`src/rtl/led_dimmer_multi.sv`:
```
`default_nettype none
// ============================================================================
// Module   : led_dimmer_multi
// Purpose  : Multi-channel PWM LED dimmer. A shared prescaled PWM timebase
//            drives CHANNELS LED outputs, each with a double-buffered duty
//            register. Two debounced buttons provide control:
//              buton1 short press -> select next channel
//              buton1 long press  -> toggle master enable
//              buton2 press       -> step duty of selected channel
// Ports    : clock        - system clock, rising edge
//            reset        - synchronous, active-high
//            buton1       - raw async button (select / enable)
//            buton2       - raw async button (duty step)
//            led          - registered PWM outputs, one per channel
//            sel          - currently selected channel index
//            enabled      - master enable (0 forces all led low)
//            period_start - one-cycle pulse on first cycle of each PWM period
// Revision : 1.0 - initial release
// ============================================================================
module led_dimmer_multi #(
    parameter int CHANNELS          = 3,
    parameter int PWM_BITS          = 4,
    parameter int PRESCALE          = 100,
    parameter int DEBOUNCE_CYCLES   = 500_000,
    parameter int LONG_PRESS_CYCLES = 240_000_000,
    parameter int SEL_W             = (CHANNELS > 1) ? $clog2(CHANNELS) : 1
) (
    input  logic                clock,
    input  logic                reset,
    input  logic                buton1,
    input  logic                buton2,
    output logic [CHANNELS-1:0] led,
    output logic [SEL_W-1:0]    sel,
    output logic                enabled,
    output logic                period_start
);

    localparam int DB_W   = (DEBOUNCE_CYCLES > 1) ? $clog2(DEBOUNCE_CYCLES) : 1;
    localparam int PRE_W  = (PRESCALE > 1) ? $clog2(PRESCALE) : 1;
    localparam int HOLD_W = $clog2(LONG_PRESS_CYCLES);

    localparam logic [PWM_BITS-1:0] c_PWM_MAX   = '1;
    localparam logic [DB_W-1:0]     c_DB_LAST   = DB_W'(DEBOUNCE_CYCLES - 1);
    localparam logic [PRE_W-1:0]    c_PRE_LAST  = PRE_W'(PRESCALE - 1);
    localparam logic [HOLD_W-1:0]   c_HOLD_LAST = HOLD_W'(LONG_PRESS_CYCLES - 1);
    localparam logic [SEL_W-1:0]    c_SEL_LAST  = SEL_W'(CHANNELS - 1);

    // ------------------------------------------------------------------
    // Button input path: 2-flop synchroniser followed by a debouncer.
    // Bit 0 = buton1, bit 1 = buton2.
    // ------------------------------------------------------------------
    logic [1:0] w_raw;
    logic [1:0] w_db;
    logic [1:0] w_accept;

    assign w_raw = {buton2, buton1};

    generate
        for (genvar b = 0; b < 2; b++) begin : g_btn
            logic [1:0]      r_sync;
            logic            r_db;
            logic [DB_W-1:0] r_cnt;

            always_ff @(posedge clock) begin
                if (reset) begin
                    r_sync <= '0;
                    r_db   <= 1'b0;
                    r_cnt  <= '0;
                end else begin
                    r_sync <= {r_sync[0], w_raw[b]};
                    if (r_sync[1] != r_db) begin
                        if (r_cnt == c_DB_LAST) begin
                            r_db  <= r_sync[1];
                            r_cnt <= '0;
                        end else begin
                            r_cnt <= r_cnt + DB_W'(1);
                        end
                    end else begin
                        // Bounce back to the accepted level restarts the count
                        r_cnt <= '0;
                    end
                end
            end

            assign w_db[b]     = r_db;
            // High in the cycle whose edge flips the debounced level
            assign w_accept[b] = (r_sync[1] != r_db) && (r_cnt == c_DB_LAST);
        end
    endgenerate

    // Accepted change goes to the opposite of the current debounced level
    logic w_b1_release;
    logic w_b2_press;

    assign w_b1_release = w_accept[0] &  w_db[0];
    assign w_b2_press   = w_accept[1] & ~w_db[1];

    // ------------------------------------------------------------------
    // Shared PWM timebase
    // ------------------------------------------------------------------
    logic [PRE_W-1:0]    r_pre;
    logic [PWM_BITS-1:0] r_pwm_cnt;
    logic                r_period_start;
    logic                w_tick;
    logic                w_wrap;

    assign w_tick = (r_pre == c_PRE_LAST);
    assign w_wrap = w_tick && (r_pwm_cnt == c_PWM_MAX);

    always_ff @(posedge clock) begin
        if (reset) begin
            r_pre          <= '0;
            r_pwm_cnt      <= '0;
            r_period_start <= 1'b0;
        end else begin
            if (w_tick) begin
                r_pre     <= '0;
                r_pwm_cnt <= r_pwm_cnt + PWM_BITS'(1);
            end else begin
                r_pre <= r_pre + PRE_W'(1);
            end
            // Registered so it is high exactly while pwm_cnt=0 and prescaler=0
            r_period_start <= w_wrap;
        end
    end

    // ------------------------------------------------------------------
    // buton1: short press selects next channel, long press toggles enable
    // ------------------------------------------------------------------
    logic [HOLD_W-1:0] r_hold;
    logic              r_long;
    logic [SEL_W-1:0]  r_sel;
    logic              r_enabled;

    always_ff @(posedge clock) begin
        if (reset) begin
            r_hold    <= '0;
            r_long    <= 1'b0;
            r_sel     <= '0;
            r_enabled <= 1'b1;
        end else if (w_b1_release) begin
            if (!r_long) begin
                r_sel <= (r_sel == c_SEL_LAST) ? '0 : r_sel + SEL_W'(1);
            end
            r_long <= 1'b0;
            r_hold <= '0;
        end else if (w_db[0] && !r_long) begin
            // Fires on the LONG_PRESS_CYCLES-th held cycle; the long flag
            // then freezes the counter so the toggle happens only once.
            if (r_hold == c_HOLD_LAST) begin
                r_enabled <= ~r_enabled;
                r_long    <= 1'b1;
            end else begin
                r_hold <= r_hold + HOLD_W'(1);
            end
        end
    end

    // ------------------------------------------------------------------
    // Per-channel double-buffered duty and PWM compare
    // ------------------------------------------------------------------
    logic [CHANNELS-1:0] w_led_next;
    logic [CHANNELS-1:0] r_led;

    generate
        for (genvar i = 0; i < CHANNELS; i++) begin : g_chan
            localparam logic [SEL_W-1:0] c_IDX = SEL_W'(i);

            logic [PWM_BITS-1:0] r_duty_pend;
            logic [PWM_BITS-1:0] r_duty_act;

            always_ff @(posedge clock) begin
                if (reset) begin
                    r_duty_pend <= '0;
                    r_duty_act  <= '0;
                end else begin
                    // Uses the pre-update sel if a select happens on the same edge
                    if (w_b2_press && (r_sel == c_IDX)) begin
                        r_duty_pend <= r_duty_pend + PWM_BITS'(1);
                    end
                    // Reload only at period boundary to avoid mid-period glitches
                    if (w_wrap) begin
                        r_duty_act <= r_duty_pend;
                    end
                end
            end

            assign w_led_next[i] = r_enabled &&
                                   ((r_duty_act == c_PWM_MAX) || (r_pwm_cnt < r_duty_act));
        end
    endgenerate

    always_ff @(posedge clock) begin
        if (reset) begin
            r_led <= '0;
        end else begin
            r_led <= w_led_next;
        end
    end

    assign led          = r_led;
    assign sel          = r_sel;
    assign enabled      = r_enabled;
    assign period_start = r_period_start;

endmodule
`default_nettype wire

```
`config.mk`:
```
export PLATFORM = ihp-sg13g2
export DESIGN_NAME = led_dimmer_multi
export DESIGN_NICKNAME = d
export VERILOG_FILES = /design/src/rtl/led_dimmer_multi.sv
export SDC_FILE = /design/constraint.sdc
export NUM_CORES = 1
export LEC_CHECK = 0
export BUFFER_PORTS_ARGS = -buffer_cell sg13g2_buf_2
export CAP_MARGIN = 10
export CORE_MARGIN = 22
export CORE_UTILIZATION = 60
export DETAILED_ROUTE_END_ITERATION = 8
export PLACE_DENSITY = 0.8
export SLEW_MARGIN = 10
export SYNTH_ARGS = -nofsm -noshare
export SYNTH_HDL_FRONTEND = slang
export SYNTH_SLANG_ARGS = --single-unit
```
`constraint.sdc`:
```
create_clock -name clock -period 2.6 [get_ports clock]
set_input_delay 0.13 -clock clock [delete_from_list [all_inputs] [get_ports clock]]
set_output_delay 0.13 -clock clock [all_outputs]
set_load 0.005 [all_outputs]
```
==> tab_implementation.tex, run 1 <==
\begin{tabular}{lr}
\hline
Metric & Value \\
\hline
\multicolumn{2}{l}{\textbf{Worst setup path}} \\
CP Data Arrival Time & 1.87 ns \\
WS Path Type & flip-flop to flip-flop \\
Top fanout value on the critical path & 8 \\
Endpoint class of the critical path & flip-flop \\
Required time reported for the critical path endpoint & 2.90 ns \\
Crit path max-delay cell type & and4\_1 \\
Worst path cell trace & nand4\_1 > nor4\_2 > buf\_1 > and4\_1 > buf\_1 > and2\_1 > a21o\_1 \\
Crit path largest cell delay & 0.29 ns \\
Sort of element at the start of the critical path & flip-flop \\
Cell occurring most often along the worst timing path & buf\_1 \\
\multicolumn{2}{l}{\textbf{Die}} \\
Horizontal die dimension & 179 um \\
Number of well-tap cells placed & 0 \\
Core box area & 0.0178 mm2 \\
I/O pin count & 11 \\
Initial standard-cell utilization of the core & 61.7\% \\
Die H & 179 um \\
Placement row count & 35 \\
Die Outline Area & 0.0322 mm2 \\
\multicolumn{2}{l}{\textbf{Detailed routing}} \\
Vias after detailed routing & 4391 \\
Total Routed Length & 15300 um \\
Number of optimization iterations in the first detailed-route pass & 4 \\
Post-route DRC violation count & 0 \\
DRT iter0 DRCs & 228 \\
Average wire per standard cell & 19.2 um \\
Post-detailed-route count of antenna-violating nets & 0 \\
Via-per-instance ratio & 5.51 \\
\multicolumn{2}{l}{\textbf{Final layout}} \\
Post-route core utilization & 69.8\% \\
Layout Cell Area excl Fill & 0.0125 mm2 \\
Fill cell instance count of the final layout & 810 \\
Net total in the final layout & 790 \\
Synthesis-to-finish area growth & 13.2\% \\
Number of diodes added for antenna fixing & 0 \\
Fraction of layout cells with a size suffix above 1 & 8.41\% \\
\multicolumn{2}{l}{\textbf{Logic synthesis}} \\
Biggest area consumer among synthesized cells & dfrbpq\_1 \\
Yosys warns & 1 \\
Seq cells post-synth & 115 \\
Ranking of synthesized cells by area & dfrbpq\_1, nor2\_1, xor2\_1 \\
Share of Yosys cell area claimed by the top area cell type & 51.2\% \\
Unique cell type count in the Yosys netlist & 34 \\
Mapped Cells & 626 \\
Most instantiated flip-flop cell in the synthesis netlist & dfrbpq\_1 \\
Portion of the post-synthesis area used by sequential elements & 51.2\% \\
Cell area after synthesis & 0.0110 mm2 \\
Syn\_area\_per\_cell & 17.6 um2 \\
Most instantiated library cell after synthesis & dfrbpq\_1 \\
Post-synth top cells & dfrbpq\_1, nor2\_1, nor2b\_1 \\
\multicolumn{2}{l}{\textbf{CTS}} \\
Setup Fix Bufs, Post-CTS & 0 \\
Clock latency reported for the late side of the worst-skew pair & 0.42 ns \\
Number of sinks driven by the clock tree & 115 \\
Clock tree from TritonCTS & done \\
Inserted Clock Buffers & 49 \\
Clock transition at the register clock pins on the worst setup and hold paths after CTS & 0.04 ns \\
Root buffer cell & buf\_4 \\
H-tree Lvls & 5 \\
Maximum root-to-sink buffer count & 3 \\
\multicolumn{2}{l}{\textbf{GRT}} \\
Maximum number of pins on one net before global-route repair & 17 \\
Global-route total usage across every layer & 6.95\% \\
Congestion Overflow GR & 0 \\
Number of global-route vias before repair & 4550 \\
Number of antenna violations at the first check in global routing & 0 \\
Global-route wire length before repair & 26500 um \\
\multicolumn{2}{l}{\textbf{Hold path}} \\
Type of the worst min-delay path & input port to flip-flop \\
\multicolumn{2}{l}{\textbf{Power}} \\
Power Density & 315 mW/mm2 \\
Max IR drop VDD & 5.12 mV \\
Reported leakage power & 398 nW \\
\multicolumn{2}{l}{\textbf{Run status}} \\
Failing checks & fanout limit \\
Run status & finished with violations \\
\multicolumn{2}{l}{\textbf{STA}} \\
Hold violation count in the final report & 0 \\
Setup slack after layout & 1.04 ns \\
Max-slew violation count & 0 \\
Unrepaired setup endpoints after global routing & no \\
Maximum operating frequency & 640 MHz \\
Setup-violating endpoint count in the final report & 0 \\
Max-fanout violation count & 1 \\
Worst setup skew after layout & 0.00980 ns \\
Max transition margin & 86.9\% \\
Total negative setup slack & 0 ns \\
Shortest clock period the worst path allows after layout & 1.56 ns \\
Portion of the clock cycle consumed by the worst path in the final layout & 60.1\% \\
Transition time of the tightest slew-check pin & 0.329 ns \\
\multicolumn{2}{l}{\textbf{Placed design}} \\
Post-detailed-placement half-perimeter wirelength & 11100 um \\
Dpl cell area & 0.0115 mm2 \\
Input/output buffers & 10 \\
Gp weighted congestion & 0.464 \\
Minimum setup slack after placement & 1.07 ns \\
\multicolumn{2}{l}{\textbf{Flow run}} \\
Max cap viols & 0 \\
\hline
\end{tabular}
==> kinds of logic (layout without fill, tap and decap cells) <==
| logic type | Yosys count | count (layout) | synth area share, % |
|---|---|---|---|
| compound gates | 59 | 59 | 5.56 |
| xor+xnor | 66 | 66 | 8.71 |
| buf+inv | 62 | 119 | 6.50 |
| flops | 115 | 115 | 51.2 |
| mux | 12 | 12 | 1.98 |
| other cells | 1 | 115 | 0.0660 |
| simple gates | 311 | 311 | 26.0 |
==> final timing paths <==
check / from / endpoint / slack (ns) / cells after the start
setup reg to reg: r_pre[5] / g_chan[0].r_duty_act[1] / 1.04 / 7
setup / recovery: r_pre[5] / g_chan[0].r_duty_act[1] / 1.04 / 7
hold / removal: reset / r_pwm_cnt[1] / 0.03 / 3
hold reg to reg: g_btn[0].r_sync[0] / g_btn[0].r_sync[1] / 0.27 / 1
==> cell type report <==
class	instances	area, um2	area share, %
clock inverters	13	70.8	0.568
tie cells	115	835	6.70
inverters	21	114	0.918
multi-input cells	448	4650	37.3
clock buffers	49	856	6.88
repair buffers	36	298	2.39
flip-flops and latches	115	5630	45.2
==> repair_timing <==
action | CTS | global route
resized for setup | 0 | 0
hold endpoints to repair | 2 | 0
hold buffers | 2 | 0
==> state kept, by name, summed over array words and instances, names as in the netlist <==
name and flops:
r_pre 7, enabled 1, sel 2, g_chan.r_duty_act 12, g_btn.r_sync 4, led 3, r_long 1, period_start 1
r_hold 28, r_pwm_cnt 4, g_btn.r_cnt 38, g_btn.r_db 2, g_chan.r_duty_pend 12
==> critical path, delay by kind of cell, from the launching register on <==
family / cells / cell delay [ns]
and+or+nand+nor: 4 / 0.81
buffers and inverters: 2 / 0.34
DFF: 1 / 0.21
AOI/OAI and AO/OA: 1 / 0.08
==> placed cells by master, fill, tap and decap left out, types with 2 or more instances in the layout <==
master,synthesis,routed
nor2_1,92,92
nand3b_1,2,2
dlygate4sd3_1,0,2
inv_1,21,34
dfrbpq_1,115,115
xnor2_1,32,32
nor4_2,4,4
or4_1,2,2
nand3_1,33,33
buf_8,13,16
a21o_1,15,15
and2_1,23,23
buf_4,5,33
tiehi,1,115
a21oi_1,21,21
nor3_1,12,12
or2_1,4,4
and3_1,2,2
nand2_1,28,28
buf_2,9,10
nor4_1,11,11
o21ai_1,19,19
nand4_1,31,31
nor2b_1,35,35
nand2b_1,11,11
and4_1,10,10
nor3_2,2,2
a221oi_1,3,3
buf_1,13,24
xor2_1,34,34
mux2_1,12,12
or3_1,8,8
==> per-stage QoR <==
| step | power (mW) | hold slack (ns) | cells |
|---|---|---|---|
| finish | 3.93 | 0.0278 | 797 |
| global route | 4.05 | 0.0121 | 797 |
| CTS | 3.94 | 0.00791 | 797 |
| detailed placement | 2.47 | 0.254 | 733 |
| global placement | 2.47 | 0.249 | 733 |
| floorplan | 2.47 | 0.220 | 740 |
==> metal layers <==
layer   global-route usage [%]  wire length, um  share of wire [%]
Metal2                    18.3             8780                 57
Metal3                    10.4             6260                 41
Metal4                       0              273                1.8
Metal5                       0                0                  0
==> power breakdown <==
part	total [mW]	switching (mW)	internal [mW]
clock	1.47	0.546	0.926
sequential	2.40	0.00401	2.40
combinational	0.0528	0.0406	0.0122
No activity file was read; power rests on OpenSTA's default activity.
==> run 2, diff against run 1 <==
--- a/config.mk
+++ b/config.mk
@@ -5,6 +5,7 @@
 export SDC_FILE = /design/constraint.sdc
 export NUM_CORES = 1
 export LEC_CHECK = 0
+export ABC_AREA = 1
 export BUFFER_PORTS_ARGS = -buffer_cell sg13g2_buf_2
 export CAP_MARGIN = 10
 export CORE_MARGIN = 22
==> constraint.sdc (replaced) <==
create_clock -name clock -period 1.6 [get_ports clock]
set_input_delay 0.08 -clock clock [delete_from_list [all_inputs] [get_ports clock]]
set_output_delay 0.08 -clock clock [all_outputs]
set_load 0.005 [all_outputs]
==> tab_implementation.tex, run 2 <==
\begin{tabular}{lr}
\hline
Metric & Value \\
\hline
\multicolumn{2}{l}{\textbf{Run status}} \\
Run status & finished with violations (unchanged) \\
Failing checks & fanout limit, setup timing (was fanout limit) \\
\multicolumn{2}{l}{\textbf{STA}} \\
Worst setup skew after layout & 0.0133 ns (was 0.00980 ns) \\
Setup slack after layout & -0.0403 ns (was 1.04 ns) \\
Max transition margin & 92.0\% (was 86.9\%) \\
Shortest clock period the worst path allows after layout & 1.64 ns (was 1.56 ns) \\
Transition time of the tightest slew-check pin & 0.202 ns (was 0.329 ns) \\
Total negative setup slack & -0.0675 ns (was 0 ns) \\
Portion of the clock cycle consumed by the worst path in the final layout & 103\% (was 60.1\%) \\
Max-fanout violation count & 1 (unchanged) \\
Unrepaired setup endpoints after global routing & yes (was no) \\
Setup-violating endpoint count in the final report & 3 (was 0) \\
Max-slew violation count & 0 (unchanged) \\
Hold violation count in the final report & 0 (unchanged) \\
Maximum operating frequency & 610 MHz (was 640 MHz) \\
\multicolumn{2}{l}{\textbf{Logic synthesis}} \\
Cell area after synthesis & 0.00985 mm2 (was 0.0110 mm2) \\
Most instantiated library cell after synthesis & nor2\_1 (was dfrbpq\_1) \\
Yosys warns & 1 (unchanged) \\
Syn\_area\_per\_cell & 15.8 um2 (was 17.6 um2) \\
Most instantiated flip-flop cell in the synthesis netlist & dfrbpq\_1 (unchanged) \\
Share of Yosys cell area claimed by the top area cell type & 57.2\% (was 51.2\%) \\
Unique cell type count in the Yosys netlist & 27 (was 34) \\
Biggest area consumer among synthesized cells & dfrbpq\_1 (unchanged) \\
Ranking of synthesized cells by area & dfrbpq\_1, nor2\_1, nor3\_1 (was dfrbpq\_1, nor2\_1, xor2\_1) \\
Portion of the post-synthesis area used by sequential elements & 57.2\% (was 51.2\%) \\
Seq cells post-synth & 115 (unchanged) \\
Mapped Cells & 623 (was 626) \\
Post-synth top cells & nor2\_1, dfrbpq\_1, inv\_1 (was dfrbpq\_1, nor2\_1, nor2b\_1) \\
\multicolumn{2}{l}{\textbf{Final layout}} \\
Post-layout instance count excluding filler cells & 911 (was 797) \\
Net total in the final layout & 904 (was 790) \\
Most flop-heavy register & g\_btn.r\_cnt (unchanged) \\
Multi-input gate area & 0.00382 mm2 (was 0.00465 mm2) \\
Layout Cell Area excl Fill & 0.0128 mm2 (was 0.0125 mm2) \\
Post-route core utilization & 80.4\% (was 69.8\%) \\
Synthesis-to-finish area growth & 30.0\% (was 13.2\%) \\
Most frequent cells in the layout & tiehi, nor2\_1, inv\_1 (was dfrbpq\_1, tiehi, nor2\_1) \\
Number of diodes added for antenna fixing & 0 (unchanged) \\
Fill cell instance count of the final layout & 611 (was 810) \\
Sequential cell area & 0.00567 mm2 (was 0.00563 mm2) \\
Top Registers & g\_btn.r\_cnt: 38 flops, r\_hold: 28 flops (unchanged) \\
Fraction of layout cells with a size suffix above 1 & 20.9\% (was 8.41\%) \\
Flip-flop count of the largest register, all copies and words added & 38 (unchanged) \\
Most frequent standard cell in the layout excluding fill and tap cells & tiehi \\
\multicolumn{2}{l}{\textbf{Detailed routing}} \\
Via-per-instance ratio & 5.25 (was 5.51) \\
Vias after detailed routing & 4781 (was 4391) \\
Highest signal layer in the routed design & Metal5 (was Metal4) \\
Post-route DRC violation count & 0 (unchanged) \\
Metal4 WL post-DR & 813 um (was 273 um) \\
Metal3 wire length & 6410 um (was 6260 um) \\
Number of optimization iterations in the first detailed-route pass & 4 (unchanged) \\
Average wire per standard cell & 18.7 um (was 19.2 um) \\
DRT iter0 DRCs & 224 (was 228) \\
Wire length the detailed router placed on Metal2 & 9820 um (was 8780 um) \\
Total Routed Length & 17000 um (was 15300 um) \\
Post-detailed-route count of antenna-violating nets & 0 (unchanged) \\
\multicolumn{2}{l}{\textbf{Placed design}} \\
Input/output buffers & 10 (unchanged) \\
Post-detailed-placement half-perimeter wirelength & 11100 um (about the same) \\
Number of cells in the design after placement & 775 (was 733) \\
Dpl cell area & 0.0110 mm2 (was 0.0115 mm2) \\
Gp weighted congestion & 0.459 (was 0.464) \\
\multicolumn{2}{l}{\textbf{Worst setup path}} \\
Reg2Reg Launch Point & r\_hold[3] (was r\_pre[5]) \\
Sort of element at the start of the critical path & flip-flop (unchanged) \\
Required time reported for the critical path endpoint & 1.89 ns (was 2.90 ns) \\
Worst path cell trace & nand2\_2 > nor2\_2 > nand3\_1 > nor2b\_1 > nand4\_1 > nor3\_2 > nand4\_1 > nor3\_2 > nand4\_1 > nand2\_1 > a21oi\_2 (was nand4\_1 > nor4\_2 > buf\_1 > and4\_1 > buf\_1 > and2\_1 > a21o\_1) \\
Top fanout value on the critical path & 4 (was 8) \\
Worst setup path startpoint & r\_hold[3] (was r\_pre[5]) \\
Critical R2R Capture & r\_hold[27] (was g\_chan[0].r\_duty\_act[1]) \\
Endpoint class of the critical path & flip-flop (unchanged) \\
Critical Path Sink & r\_hold[27] (was g\_chan[0].r\_duty\_act[1]) \\
CP Data Arrival Time & 1.94 ns (was 1.87 ns) \\
Cell occurring most often along the worst timing path & nand4\_1 (was buf\_1) \\
Crit path largest cell delay & 0.20 ns (was 0.29 ns) \\
Depth of the worst register-to-register path & 11 (was 7) \\
Register-to-register setup slack & -0.04 ns (was 1.04 ns) \\
Crit path max-delay cell type & dfrbpq\_2 (was and4\_1) \\
WS Path Type & flip-flop to flip-flop (unchanged) \\
\multicolumn{2}{l}{\textbf{Power}} \\
Power Density & 499 mW/mm2 (was 315 mW/mm2) \\
Max IR drop VDD & 6.81 mV (was 5.12 mV) \\
Sequential group share of total power & 61.1\% (about the same) \\
Part of the power in the clock network & 37.4\% (was 37.5\%) \\
Net switching share of the total power & 15.0\% (was 15.1\%) \\
Sw Pwr & 955 uW (was 591 uW) \\
Portion of total power attributed to combinational logic & 1.5\% (was 1.3\%) \\
Cell Int Power & 5.43 mW (was 3.34 mW) \\
Reported leakage power & 274 nW (was 398 nW) \\
Total power of the final layout & 6.38 mW (was 3.93 mW) \\
\multicolumn{2}{l}{\textbf{CTS}} \\
H-tree Lvls & 5 (unchanged) \\
Clock latency reported for the late side of the worst-skew pair & 0.42 ns (about the same) \\
Maximum root-to-sink buffer count & 3 (unchanged) \\
Clock transition at the register clock pins on the worst setup and hold paths after CTS & 0.04 ns (about the same) \\
Number of sinks driven by the clock tree & 115 (unchanged) \\
Clock tree from TritonCTS & done (unchanged) \\
Inserted Clock Buffers & 49 (unchanged) \\
Root buffer cell & buf\_4 (unchanged) \\
\multicolumn{2}{l}{\textbf{Die}} \\
Die H & 172 um (was 179 um) \\
Die Outline Area & 0.0296 mm2 (was 0.0322 mm2) \\
I/O pin count & 11 (unchanged) \\
Horizontal die dimension & 172 um (was 179 um) \\
Core box area & 0.0159 mm2 (was 0.0178 mm2) \\
Number of well-tap cells placed & 0 (unchanged) \\
Placement row count & 33 (was 35) \\
Initial standard-cell utilization of the core & 61.8\% (was 61.7\%) \\
\multicolumn{2}{l}{\textbf{GRT}} \\
Global-route total usage across every layer & 7.48\% (was 6.95\%) \\
Maximum number of pins on one net before global-route repair & 17 (unchanged) \\
Number of global-route vias before repair & 4634 (was 4550) \\
Number of antenna violations at the first check in global routing & 0 (unchanged) \\
Global-route wire length before repair & 26200 um (was 26500 um) \\
Congestion Overflow GR & 0 (unchanged) \\
\multicolumn{2}{l}{\textbf{Flow run}} \\
Max cap viols & 0 (unchanged) \\
\multicolumn{2}{l}{\textbf{Hold path}} \\
Startpoint of the worst hold path & buton1 (was reset) \\
Type of the worst min-delay path & input port to flip-flop (unchanged) \\
\hline
\end{tabular}
## run 2: changes by cell type after synthesis, sizes merged, moves of 25 or more
| cell | change |
|---|---|
| buf | -32 |
| inv | +74 |
| nand2 | +42 |
| nor2 | +30 |
| nor3 | +74 |
| xnor2 | -25 |
| xor2 | -34 |
## run 2: layout make-up
type | instances | share of cell area (%)
multi-input combinational | 403 | 29.8
tie | 115 | 6.52
clock inverter | 13 | 0.553
sequential | 115 | 44.3
timing repair buffer | 121 | 7.79
inverter | 95 | 4.34
clock buffer | 49 | 6.69
## run 2: how the worst min path moves through the flow
stage	end	cells past startpoint
finish	g_btn[0].r_sync[0]	3
global route	g_btn[1].r_sync[0]	3
CTS	g_btn[1].r_sync[0]	3
detailed placement	g_btn[1].r_sync[0]	2
global placement	g_btn[1].r_sync[0]	2
floorplan	g_btn[0].r_sync[0]	1
## run 2: through the flow
stage / setup WS, ns / hold slack, ns
2_1_floorplan: 0.0783 / 0.170
3_3_place_gp: 0.0326 / 0.239
3_5_place_dp: -0.123 / 0.239
4_1_cts: 0.00102 / 0.172
5_1_grt: -0.196 / 0.162
6_report: -0.0403 / 0.190
## run 2: worst max-delay path, delay by kind of cell (launching register included)
family	cells	cell delay [ns]
compound gates	1	0.06
flops	1	0.20
simple gates	10	1.26
## run 2: timing repair
action | CTS | global route
pin swaps | 11 | 38
gates resized for setup | 5 | 82
hold endpoints to repair | 12 | 0
hold buffers | 3 | 0
setup endpoints to repair | 15 | 54
setup buffers | 14 | 57
## run 2: power groups by stage
| stage | Clock [mW] | Sequential, mW | Combinational [mW] |
|---|---|---|---|
| 2_1_floorplan | 0 | 3.94 | 0.0572 |
| 3_3_place_gp | 0 | 3.94 | 0.0749 |
| 3_5_place_dp | 0 | 3.94 | 0.0763 |
| 4_1_cts | 2.42 | 3.90 | 0.0811 |
| 5_1_grt | 2.57 | 3.90 | 0.107 |
| 6_report | 2.39 | 3.90 | 0.0948 |
## run 2: kinds of logic after synthesis
| family | synth area share, % |
|---|---|
| AO/OA/AOI/OAI | 4.92 |
| XOR/XNOR | 1.03 |
| buffers and inverters | 6.15 |
| flip-flops | 57.2 |
| other | 0.0737 |
| AND/OR/NAND/NOR | 30.6 |
## run 2: routing by layer
| metal | global-route usage (%) | vias up |
|---|---|---|
| Metal1 | - | 2555 |
| Metal2 | 20.4 | 2073 |
| Metal3 | 10.5 | 151 |
| Metal4 | 0.236 | 2 |
| Metal5 | 0 | - |
==> run 3, diff against run 2 <==
--- a/config.mk
+++ b/config.mk
@@ -9,9 +9,9 @@
 export BUFFER_PORTS_ARGS = -buffer_cell sg13g2_buf_2
 export CAP_MARGIN = 10
 export CORE_MARGIN = 22
-export CORE_UTILIZATION = 60
+export CORE_UTILIZATION = 55
 export DETAILED_ROUTE_END_ITERATION = 8
-export PLACE_DENSITY = 0.8
+export PLACE_DENSITY = 0.78
 export SLEW_MARGIN = 10
 export SYNTH_ARGS = -nofsm -noshare
 export SYNTH_HDL_FRONTEND = slang
==> constraint.sdc (replaced) <==
create_clock -name clock -period 1.4 [get_ports clock]
set_input_delay 0.07 -clock clock [delete_from_list [all_inputs] [get_ports clock]]
set_output_delay 0.07 -clock clock [all_outputs]
set_load 0.005 [all_outputs]
==> tab_implementation.tex, run 3 (synthesis gave the netlist of run 2 again) <==
\begin{tabular}{lr}
\hline
Metric & Value \\
\hline
\multicolumn{2}{l}{\textbf{Run status}} \\
Run status & finished with violations (unchanged) \\
Failing checks & fanout limit, setup timing (unchanged) \\
\multicolumn{2}{l}{\textbf{Power}} \\
Max IR drop VDD & 10.7 mV (was 6.81 mV) \\
Portion of total power attributed to combinational logic & 1.8\% (was 1.5\%) \\
Sw Pwr & 1.14 mW (was 955 uW) \\
Sequential group share of total power & 60.6\% (was 61.1\%) \\
Part of the power in the clock network & 37.6\% (was 37.4\%) \\
Net switching share of the total power & 15.5\% (was 15.0\%) \\
Power Density & 520 mW/mm2 (was 499 mW/mm2) \\
Reported leakage power & 321 nW (was 274 nW) \\
Cell Int Power & 6.22 mW (was 5.43 mW) \\
Total power of the final layout & 7.36 mW (was 6.38 mW) \\
\multicolumn{2}{l}{\textbf{Placed design}} \\
Input/output buffers & 10 (unchanged) \\
Post-detailed-placement half-perimeter wirelength & 12100 um (was 11100 um) \\
Minimum setup slack after placement & -0.125 ns (was -0.123 ns) \\
Gp weighted congestion & 0.459 (about the same) \\
\multicolumn{2}{l}{\textbf{Die}} \\
Die Outline Area & 0.0316 mm2 (was 0.0296 mm2) \\
I/O pin count & 11 (unchanged) \\
Initial standard-cell utilization of the core & 55.8\% (was 61.8\%) \\
Horizontal die dimension & 178 um (was 172 um) \\
Number of well-tap cells placed & 0 (unchanged) \\
Core box area & 0.0177 mm2 (was 0.0159 mm2) \\
Placement row count & 35 (was 33) \\
Die H & 178 um (was 172 um) \\
\multicolumn{2}{l}{\textbf{Final layout}} \\
Top Registers & g\_btn.r\_cnt: 38 flops, r\_hold: 28 flops (unchanged) \\
Fraction of layout cells with a size suffix above 1 & 25.1\% (was 20.9\%) \\
Flip-flop count of the largest register, all copies and words added & 38 (unchanged) \\
Synthesis-to-finish area growth & 43.7\% (was 30.0\%) \\
Most frequent standard cell in the layout excluding fill and tap cells & buf\_1 (was tiehi) \\
Net total in the final layout & 1023 (was 904) \\
Fill cell instance count of the final layout & 642 (was 611) \\
Most frequent cells in the layout & buf\_1, tiehi, dfrbpq\_1 (was tiehi, nor2\_1, inv\_1) \\
Number of diodes added for antenna fixing & 0 (unchanged) \\
Multi-input gate area & 0.00407 mm2 (was 0.00382 mm2) \\
Most flop-heavy register & g\_btn.r\_cnt (unchanged) \\
Sequential cell area & 0.00565 mm2 (was 0.00567 mm2) \\
Post-route core utilization & 80.2\% (was 80.4\%) \\
\multicolumn{2}{l}{\textbf{GRT}} \\
Number of antenna violations at the first check in global routing & 0 (unchanged) \\
Global-route wire length before repair & 31000 um (was 26200 um) \\
Congestion Overflow GR & 0 (unchanged) \\
Number of global-route vias before repair & 5203 (was 4634) \\
Maximum number of pins on one net before global-route repair & 17 (unchanged) \\
Global-route total usage across every layer & 8.29\% (was 7.48\%) \\
\multicolumn{2}{l}{\textbf{Detailed routing}} \\
Total Routed Length & 20900 um (was 17000 um) \\
DRT iter0 DRCs & 306 (was 224) \\
Number of optimization iterations in the first detailed-route pass & 5 (was 4) \\
Vias after detailed routing & 5504 (was 4781) \\
Via-per-instance ratio & 5.34 (was 5.25) \\
Post-detailed-route count of antenna-violating nets & 0 (unchanged) \\
Post-route DRC violation count & 0 (unchanged) \\
Average wire per standard cell & 20.3 um (was 18.7 um) \\
\multicolumn{2}{l}{\textbf{STA}} \\
Max-slew violation count & 0 (unchanged) \\
Max-fanout violation count & 1 (unchanged) \\
Setup slack after layout & -0.263 ns (was -0.0403 ns) \\
Max transition margin & 90.0\% (was 92.0\%) \\
Maximum operating frequency & 601 MHz (was 610 MHz) \\
Setup-violating endpoint count in the final report & 46 (was 3) \\
Total negative setup slack & -5.14 ns (was -0.0675 ns) \\
Unrepaired setup endpoints after global routing & yes (unchanged) \\
Worst-case hold slack & 0.236 ns (was 0.190 ns) \\
Worst setup skew after layout & 0.0106 ns (was 0.0133 ns) \\
Transition time of the tightest slew-check pin & 0.250 ns (was 0.202 ns) \\
Shortest clock period the worst path allows after layout & 1.66 ns (was 1.64 ns) \\
Hold violation count in the final report & 0 (unchanged) \\
Portion of the clock cycle consumed by the worst path in the final layout & 119\% (was 103\%) \\
\multicolumn{2}{l}{\textbf{Worst setup path}} \\
Required time reported for the critical path endpoint & 1.70 ns (was 1.89 ns) \\
Crit path max-delay cell type & nand4\_1 (was dfrbpq\_2) \\
WS Path Type & flip-flop to flip-flop (unchanged) \\
CP Data Arrival Time & 1.96 ns (was 1.94 ns) \\
Critical path buffers and inverters & 2 (was 0) \\
Sort of element at the start of the critical path & flip-flop (unchanged) \\
Top fanout value on the critical path & 4 (unchanged) \\
Crit path largest cell delay & 0.21 ns (was 0.20 ns) \\
Worst path cell trace & nand2\_2 > inv\_1 > nand4\_1 > nor3\_2 > nand4\_1 > nor3\_2 > nand4\_1 > buf\_4 > nor3\_2 > xnor2\_1 > nor2\_2 (was nand2\_2 > nor2\_2 > nand3\_1 > nor2b\_1 > nand4\_1 > nor3\_2 > nand4\_1 > nor3\_2 > nand4\_1 > nand2\_1 > a21oi\_2) \\
Endpoint class of the critical path & flip-flop (unchanged) \\
Worst path top cell family by delay & simple AND/OR/NAND/NOR gates (unchanged) \\
\multicolumn{2}{l}{\textbf{CTS}} \\
Maximum root-to-sink buffer count & 3 (unchanged) \\
Number of sinks driven by the clock tree & 115 (unchanged) \\
H-tree Lvls & 5 (unchanged) \\
Clock tree from TritonCTS & done (unchanged) \\
Clock latency reported for the late side of the worst-skew pair & 0.43 ns (was 0.42 ns) \\
Clock transition at the register clock pins on the worst setup and hold paths after CTS & 0.04 ns (about the same) \\
Inserted Clock Buffers & 49 (unchanged) \\
Root buffer cell & buf\_4 (unchanged) \\
\multicolumn{2}{l}{\textbf{Hold path}} \\
Type of the worst min-delay path & input port to flip-flop (unchanged) \\
\multicolumn{2}{l}{\textbf{Flow run}} \\
Max cap viols & 0 (unchanged) \\
\hline
\end{tabular}
==> run 3: layer usage <==
layer | vias up | wire (um) | track usage [%]
Metal5 | - | 0 | 0
Metal4 | 0 | 1690 | 0.740
Metal3 | 275 | 7040 | 10.3
Metal2 | 2429 | 12200 | 23.9
Metal1 | 2800 | - | -
==> run 3: tightest hold or removal path, cell delays in order <==
cell           delay, ns
dlygate4sd3_1       0.35
buf_2               0.11
a21oi_2             0.04
o21ai_1             0.04
==> run 3: area by class of cell <==
cell class | instances | area share (%)
tie | 115 | 5.90
clock inverter | 13 | 0.500
multi-input combinational | 403 | 28.7
sequential | 115 | 39.9
clock buffer | 49 | 6.05
timing repair buffer | 240 | 14.7
inverter | 95 | 4.18
==> run 3: metrics by stage <==
stage,instance area (um2),cells
after floorplan,10700,737
after global placement,11800,875
after detailed placement,11800,875
after CTS,13500,1016
after global routing,14200,1030
final,14200,1030
==> run 3: final timing paths <==
path                                    startpoint            endpoint  slack, ns  cells past startpoint
worst max-delay path                     r_hold[0]          r_hold[26]      -0.26                     11
worst min-delay path                         reset             enabled       0.24                      4
worst max register to register           r_hold[0]          r_hold[26]      -0.26                     11
worst min register to register  g_btn[1].r_sync[0]  g_btn[1].r_sync[1]       0.26                      1
==> run 3: power groups by stage <==
| stage | registers (mW) | logic, mW | clock network (mW) |
|---|---|---|---|
| global placement | 4.50 | 0.0961 | 0 |
| CTS | 4.45 | 0.109 | 2.76 |
| detailed placement | 4.50 | 0.0982 | 0 |
| finish | 4.46 | 0.132 | 2.77 |
| floorplan | 4.50 | 0.0653 | 0 |
| global route | 4.45 | 0.147 | 2.98 |
==> run 3: what timing repair did <==
item | in CTS | in global routing
setup buffers | 78 | 60
setup endpoints to repair | 57 | 86
endpoints found under the hold margin | 9 | 0
gates resized for setup | 45 | 117
pin swaps | 22 | 40
hold buffers | 5 | 0
